[config.mk]
export PLATFORM = asap7
export DESIGN_NAME = scie_cfir_param
export DESIGN_NICKNAME = d
export VERILOG_FILES = /design/src/rtl/scie_cfir_param.sv
export SDC_FILE = /design/constraint.sdc
export NUM_CORES = 2
export LEC_CHECK = 0
export ABC_AREA = 0
export BUFFER_PORTS_ARGS = -buffer_cell BUFx4_ASAP7_75t_R
export CAP_MARGIN = 20
export CORE_UTILIZATION = 34
export CORNER = WC
export CTS_CLUSTER_DIAMETER = 40
export CTS_CLUSTER_SIZE = 20
export DETAILED_ROUTE_END_ITERATION = 8
export HOLD_SLACK_MARGIN = 15.0
export PLACE_DENSITY = 0.61
export RECOVER_POWER = 25
export SYNTH_ARGS = -nofsm -noshare
export SYNTH_HDL_FRONTEND = slang
export SYNTH_SLANG_ARGS = --single-unit
[constraint.sdc]
# times in ps, capacitances in fF
create_clock -name clock -period 2410 [get_ports clock]
set_input_delay 120.5 -clock clock [delete_from_list [all_inputs] [get_ports clock]]
set_output_delay 120.5 -clock clock [all_outputs]
set_load 10 [all_outputs]
[src/rtl/scie_cfir_param.sv]
// Complex FIR coprocessor: loadable complex taps, a delay line fed by PUSH, and a
// tap-serial complex MAC whose scaled, saturated or wrapped result lands in io_rd_*.
module scie_cfir_param #(
    parameter int W    = 16,
    parameter int TAPS = 4,
    parameter int FRAC = 0,
    parameter int SAT  = 1
) (
    input  logic                clock,
    input  logic                reset_n,
    input  logic                io_valid,
    input  logic [31:0]         io_insn,
    input  logic signed [W-1:0] io_rs1_real,
    input  logic signed [W-1:0] io_rs1_imag,
    input  logic [31:0]         io_rs2,
    output logic signed [W-1:0] io_rd_real,
    output logic signed [W-1:0] io_rd_imag,
    output logic                io_busy,
    output logic                io_done,
    output logic                io_err
);
    localparam int KW = (TAPS > 1) ? $clog2(TAPS) : 1;
    localparam int AW = 2 * W + $clog2(TAPS) + 1;

    localparam logic [6:0] OP_LOAD  = 7'h0B;
    localparam logic [6:0] OP_PUSH  = 7'h2B;
    localparam logic [6:0] OP_CLEAR = 7'h7B;

    typedef enum logic [1:0] {IDLE, MAC, DONE} state_t;

    state_t state, state_next;

    logic signed [W-1:0]  coef_re [TAPS];
    logic signed [W-1:0]  coef_im [TAPS];
    logic signed [W-1:0]  x_re    [TAPS];
    logic signed [W-1:0]  x_im    [TAPS];
    logic [KW-1:0]        k;
    logic signed [AW-1:0] acc_re, acc_im;

    logic [6:0] op;
    logic       is_load, is_push, is_clear, busy, rs2_ok;
    logic       load_ok, push_ok, clear_ok, err_set, last_tap;
    logic       unused_insn;

    assign op          = io_insn[6:0];
    assign unused_insn = ^io_insn[31:7];
    assign busy        = (state != IDLE);
    assign io_busy     = busy;
    assign is_load     = io_valid && (op == OP_LOAD);
    assign is_push     = io_valid && (op == OP_PUSH);
    assign is_clear    = io_valid && (op == OP_CLEAR);
    assign rs2_ok      = (io_rs2 < 32'(TAPS));
    assign load_ok     = is_load && !busy && rs2_ok;
    assign push_ok     = is_push && !busy;
    assign clear_ok    = is_clear && !busy;
    assign err_set     = (is_load && (busy || !rs2_ok)) || ((is_push || is_clear) && busy);
    assign last_tap    = (k == KW'(TAPS - 1));

    logic signed [W-1:0]   cr, ci, xr, xi;
    logic signed [2*W-1:0] p_rr, p_ii, p_ri, p_ir;
    logic signed [AW-1:0]  acc_re_next, acc_im_next, sh_re, sh_im;

    always_comb begin
        cr   = coef_re[k];
        ci   = coef_im[k];
        xr   = x_re[k];
        xi   = x_im[k];
        p_rr = (2*W)'(cr) * (2*W)'(xr);
        p_ii = (2*W)'(ci) * (2*W)'(xi);
        p_ri = (2*W)'(cr) * (2*W)'(xi);
        p_ir = (2*W)'(ci) * (2*W)'(xr);
        acc_re_next = acc_re + AW'(p_rr) - AW'(p_ii);
        acc_im_next = acc_im + AW'(p_ri) + AW'(p_ir);
        sh_re = acc_re >>> FRAC;
        sh_im = acc_im >>> FRAC;
    end

    // Out of range when the bits above the W-bit sign position disagree with it.
    function automatic logic [W-1:0] fit(input logic signed [AW-1:0] v);
        if (SAT != 0 && !((&v[AW-1:W-1]) || !(|v[AW-1:W-1])))
            fit = v[AW-1] ? {1'b1, {(W-1){1'b0}}} : {1'b0, {(W-1){1'b1}}};
        else
            fit = v[W-1:0];
    endfunction

    always_comb begin
        state_next = state;
        case (state)
            IDLE:    if (push_ok) state_next = MAC;
            MAC:     if (last_tap) state_next = DONE;
            DONE:    state_next = IDLE;
            default: state_next = IDLE;
        endcase
    end

    always_ff @(posedge clock or negedge reset_n) begin
        if (!reset_n) begin
            state      <= IDLE;
            k          <= '0;
            acc_re     <= '0;
            acc_im     <= '0;
            io_rd_real <= '0;
            io_rd_imag <= '0;
            io_done    <= 1'b0;
            io_err     <= 1'b0;
            for (int unsigned i = 0; i < TAPS; i++) begin
                coef_re[i] <= '0;
                coef_im[i] <= '0;
                x_re[i]    <= '0;
                x_im[i]    <= '0;
            end
        end else begin
            state   <= state_next;
            io_done <= 1'b0;
            if (err_set)
                io_err <= 1'b1;
            else if (clear_ok)
                io_err <= 1'b0;
            if (load_ok) begin
                coef_re[io_rs2[KW-1:0]] <= io_rs1_real;
                coef_im[io_rs2[KW-1:0]] <= io_rs1_imag;
            end
            if (push_ok) begin
                for (int unsigned i = 1; i < TAPS; i++) begin
                    x_re[i] <= x_re[i-1];
                    x_im[i] <= x_im[i-1];
                end
                x_re[0] <= io_rs1_real;
                x_im[0] <= io_rs1_imag;
                acc_re  <= '0;
                acc_im  <= '0;
                k       <= '0;
            end
            if (clear_ok) begin
                for (int unsigned i = 0; i < TAPS; i++) begin
                    x_re[i] <= '0;
                    x_im[i] <= '0;
                end
                acc_re     <= '0;
                acc_im     <= '0;
                io_rd_real <= '0;
                io_rd_imag <= '0;
            end
            case (state)
                MAC: begin
                    acc_re <= acc_re_next;
                    acc_im <= acc_im_next;
                    k      <= last_tap ? '0 : k + 1'b1;
                end
                DONE: begin
                    io_rd_real <= fit(sh_re);
                    io_rd_imag <= fit(sh_im);
                    io_done    <= 1'b1;
                end
                default: ;
            endcase
        end
    end
endmodule
==> results <==
- The flow ran to the end, but the final reports show violations.
- The final reports fail on slew limit.
- The number of max-capacitance violations reported is 0.
- The wire length reported by the detailed router is slightly below 20000 um.
- In the routed layout, each cell is associated on average with a via count of 7.01.
- In this run the clock root is driven by a BUFx16f_ASAP7_75t_R.
- Clock-pin slew was measured on the worst setup and hold paths at 22 ps.
- The cell with the largest stage delay on the worst path is INVx2_ASAP7_75t_R.
- The layout has between 10000 and 15000 filler cells.
- The relative slew slack is -38.8%.
- Summed over all nets, wire length on M4 after detailed routing comes to about 2400 um.
- The net count reported at finish is just under 9000.
- Setup repair after global routing left no endpoint under its margin.
- 134 I/O pins were placed.
- After synthesis, the cell types taking the most area are FAx1_ASAP7_75t_R, DFFASRHQNx1_ASAP7_75t_R, INVx1_ASAP7_75t_R, NAND2x1_ASAP7_75t_R, XNOR2x2_ASAP7_75t_R.
- Detailed routing inserted a total of between 50000 and 60000 vias.
- The global-route usage over all layers is 8.83%.
- The maximum buffer depth of the clock tree is 3.
- The total of warnings raised by yosys is 1.
- The sum of overflow across all layers after global routing is 0.
- The number of diodes is 0.
- The first detailed-routing pass ran for 4 iterations.
- The worst clock skew is 20.6 ps.
- The area growth from synthesis to layout is 3.69%.
- The number of max-slew violations in the final report came to between 200 and 300.
- In this run the horizontal extent of the chip is about 52 um.
- The largest fanout of any net on the critical path is approximately 70.
- The largest area contributor in the synthesized netlist is FAx1_ASAP7_75t_R.
- The global placer's final weighted congestion is approximately 0.59.
- The DRC marker count from the first detailed-route iteration is 1600.
- The combined area of all synthesized cells is between 800 and 900 sq um.
- The DRC violation count after routing is 0.
- The region available for standard cell placement spans around 2500 sq um.
- The clock tree from TritonCTS is done.
- The type of destination of the critical path is a register.
- Among the stages of the critical path, the cell type that occurs most often is FAx1_ASAP7_75t_R.
- The required time at the endpoint of the critical path is 2487 ps.
- The number of core rows is 186.
- The share of final-layout standard cells stronger than drive strength 1 is 26.6%.
- The starting utilization of the core area is around a third.
- At the placement stage, the worst setup path has a slack of ~180 ps.
- The worst register-to-register path has a depth of 31.
- The most common cell in the synthesized netlist is INVx1_ASAP7_75t_R.
- After synthesis the netlist holds a flip-flop and latch count of 364.
- In this run the biggest area consumer among cell types represents about 28% of the synthesized area.
- The worst hold path passes through 2 cells.
- The sequential area share after synthesis is 16.0%.
- The via count of the first global-routing pass is 55892.
- The overall die height is about 52 um.
- The worst endpoint data arrival time is approximately 2300 ps.
- The timing-limited maximum frequency is around 0.45 GHz.
- The transition time of the tightest slew-check pin is approximately 440 ps.
- The wire length per cell is between 2 and 2.5 um.
- The number of routed nets with antenna violations is 0.
- The worst setup path is of the register to register kind.
- The floorplan step defined a die boundary enclosing between 2000 and 3000 sq um.
- The final count of hold timing violations came to 0.
- Wire segments on M3 add up to roughly 10000 um in the final route.
- The aggregate negative setup slack is 0 ps.
- The M2 layer wirelength in the final routing is just under 7000 um.
- The final setup violation count is 0.
- The sort of element at the start of the critical path is a register.
- During placement, the flow inserted port buffers numbering approximately 110.
- The synthesized instance count is between 7000 and 8000.
- After synthesis, the mean cell area works out to ~0.12 sq um.
- The smallest setup slack after layout is 164 ps.
- For the finished layout, the period the worst path requires is 2246 ps.
- The largest incremental delay on the critical path is 141 ps.
- The largest net degree at the start of global routing is 70.
- The number of H-tree branching levels is 1.
- The first-pass GRT wire length is approximately 31000 um.
- Detailed placement finished with a half-perimeter wire length of roughly 16000 um.
- At the later pin of the worst-skew pair, clock insertion delay measures approximately 130 ps.
- The footprint of the multi-input gates is roughly 600 sq um.
- In the final layout, flip-flops and latches occupy about 140 sq um.
- Of all flip-flops after synthesis, the portion carrying an async set or reset was 100%.
- Counting distinct cell types in the post-synthesis netlist gives 47.
- The type of the tightest min-delay check is input port to register.
- The number of buffers added by the clock tree synthesis step is 22.
- After layout, the worst path uses just over 90% of the clock period.
- The commonest cells after synthesis are INVx1_ASAP7_75t_R, FAx1_ASAP7_75t_R, NAND2x1_ASAP7_75t_R, AND2x2_ASAP7_75t_R, BUFx2_ASAP7_75t_R.
- The most used flip-flop cell after synthesis is DFFASRHQNx1_ASAP7_75t_R.
- The count of buffers added by post-CTS timing repair for setup is 0.
- The clock net in this run drives a total of about 360 sinks.
## worst paths after layout
check / startpoint / slack, ps / endpoint
worst min-delay path: io_rs1_imag[14] / 39 / x_im[62]
max in group asynchronous: reset_n / 1527 / x_re[53]
worst min register to register: x_im[16] / 82 / x_im[0]
worst max-delay path: k[0] / 164 / acc_re[34]
min in group asynchronous: reset_n / 109 / acc_im[30]
worst max register to register: k[0] / 164 / acc_re[34]
## state kept, by name, summed over array words and instances, names as in the netlist
name / flops
io_rd_imag: 16
acc_im: 35
coef_im: 64
x_re: 64
io_rd_real: 16
coef_re: 64
state: 2
x_im: 64
k: 2
io_err: 1
io_done: 1
acc_re: 35
## metal layers
metal | share of wire [%] | global-route usage [%]
M2 | 34 | 20.7
M3 | 52 | 19.0
M4 | 12 | 2.21
M5 | 1.5 | 0.905
M6 | 0.010 | 0
M7 | 0.0051 | 0.00805
## cell families after synthesis
group,share of synthesized area [%]
fa+ha+maj,29.2
xor+xnor,10.0
compound gates,11.8
simple gates,18.9
flops,16.0
buf+inv,14.0
other cells,0.00508
## layout make-up
type / instances / share of cell area, %
clock inverters: 2 / 0.0865
repair buffers: 228 / 2.38
multi-input cells: 4521 / 67.6
flip-flops and latches: 364 / 15.4
inverters: 2015 / 9.88
tie cells: 364 / 1.78
well taps: 560 / 1.83
clock buffers: 22 / 1.04
## cells in the final DEF (no fill, tap or decap), types with 22 or more instances in the layout
| cell | Yosys | routed |
|---|---|---|
| AO21x1_ASAP7_75t_R | 218 | 170 |
| OR3x1_ASAP7_75t_R | 45 | 45 |
| BUFx4_ASAP7_75t_R | 0 | 107 |
| OR2x2_ASAP7_75t_R | 146 | 146 |
| BUFx2_ASAP7_75t_R | 395 | 74 |
| INVx1_ASAP7_75t_R | 2014 | 2011 |
| MAJx2_ASAP7_75t_R | 103 | 103 |
| AO32x1_ASAP7_75t_R | 35 | 35 |
| OA21x2_ASAP7_75t_R | 191 | 191 |
| TIEHIx1_ASAP7_75t_R | 1 | 364 |
| XOR2x2_ASAP7_75t_R | 187 | 187 |
| XNOR2x2_ASAP7_75t_R | 333 | 333 |
| NOR2x1_ASAP7_75t_R | 201 | 201 |
| OA211x2_ASAP7_75t_R | 84 | 84 |
| AND2x2_ASAP7_75t_R | 607 | 607 |
| BUFx3_ASAP7_75t_R | 19 | 22 |
| AO21x2_ASAP7_75t_R | 1 | 49 |
| DFFASRHQNx1_ASAP7_75t_R | 364 | 364 |
| OAI21x1_ASAP7_75t_R | 102 | 102 |
| AND3x1_ASAP7_75t_R | 72 | 72 |
| FAx1_ASAP7_75t_R | 1168 | 1168 |
| OAI22x1_ASAP7_75t_R | 140 | 140 |
| NAND2x1_ASAP7_75t_R | 706 | 706 |
| AOI21x1_ASAP7_75t_R | 35 | 35 |
## metrics by stage
stage / utilization (%) / cell area [sq um] / hold WS (ps) / instances
final: 35.4 / 893 / 39.3 / 8076
after CTS: 35.4 / 894 / 16.3 / 8076
after global routing: 35.4 / 893 / 29.4 / 8076
after global placement: 35.0 / 883 / 83.3 / 8049
after detailed placement: 35.0 / 883 / 82.7 / 8049
after floorplan: - / 877 / 79.1 / 7691
## timing repair
item / CTS / global route
endpoints found under the hold margin: 42 / 0
resized for setup: 0 / 0
hold buffers: 3 / 0
## worst max-delay path: cells and delay by family (launching register included)
kind	cells	cell delay, ps
buffers and inverters	9	639
AND/OR/NAND/NOR	3	119
flip-flops	1	106
XOR/XNOR	2	128
AO/OA/AOI/OAI	7	345
adder cells (fa/ha/maj)	10	820
Power is not shown: default switching activity piles up to over one toggle a cycle in this logic, so the estimate is an artifact.
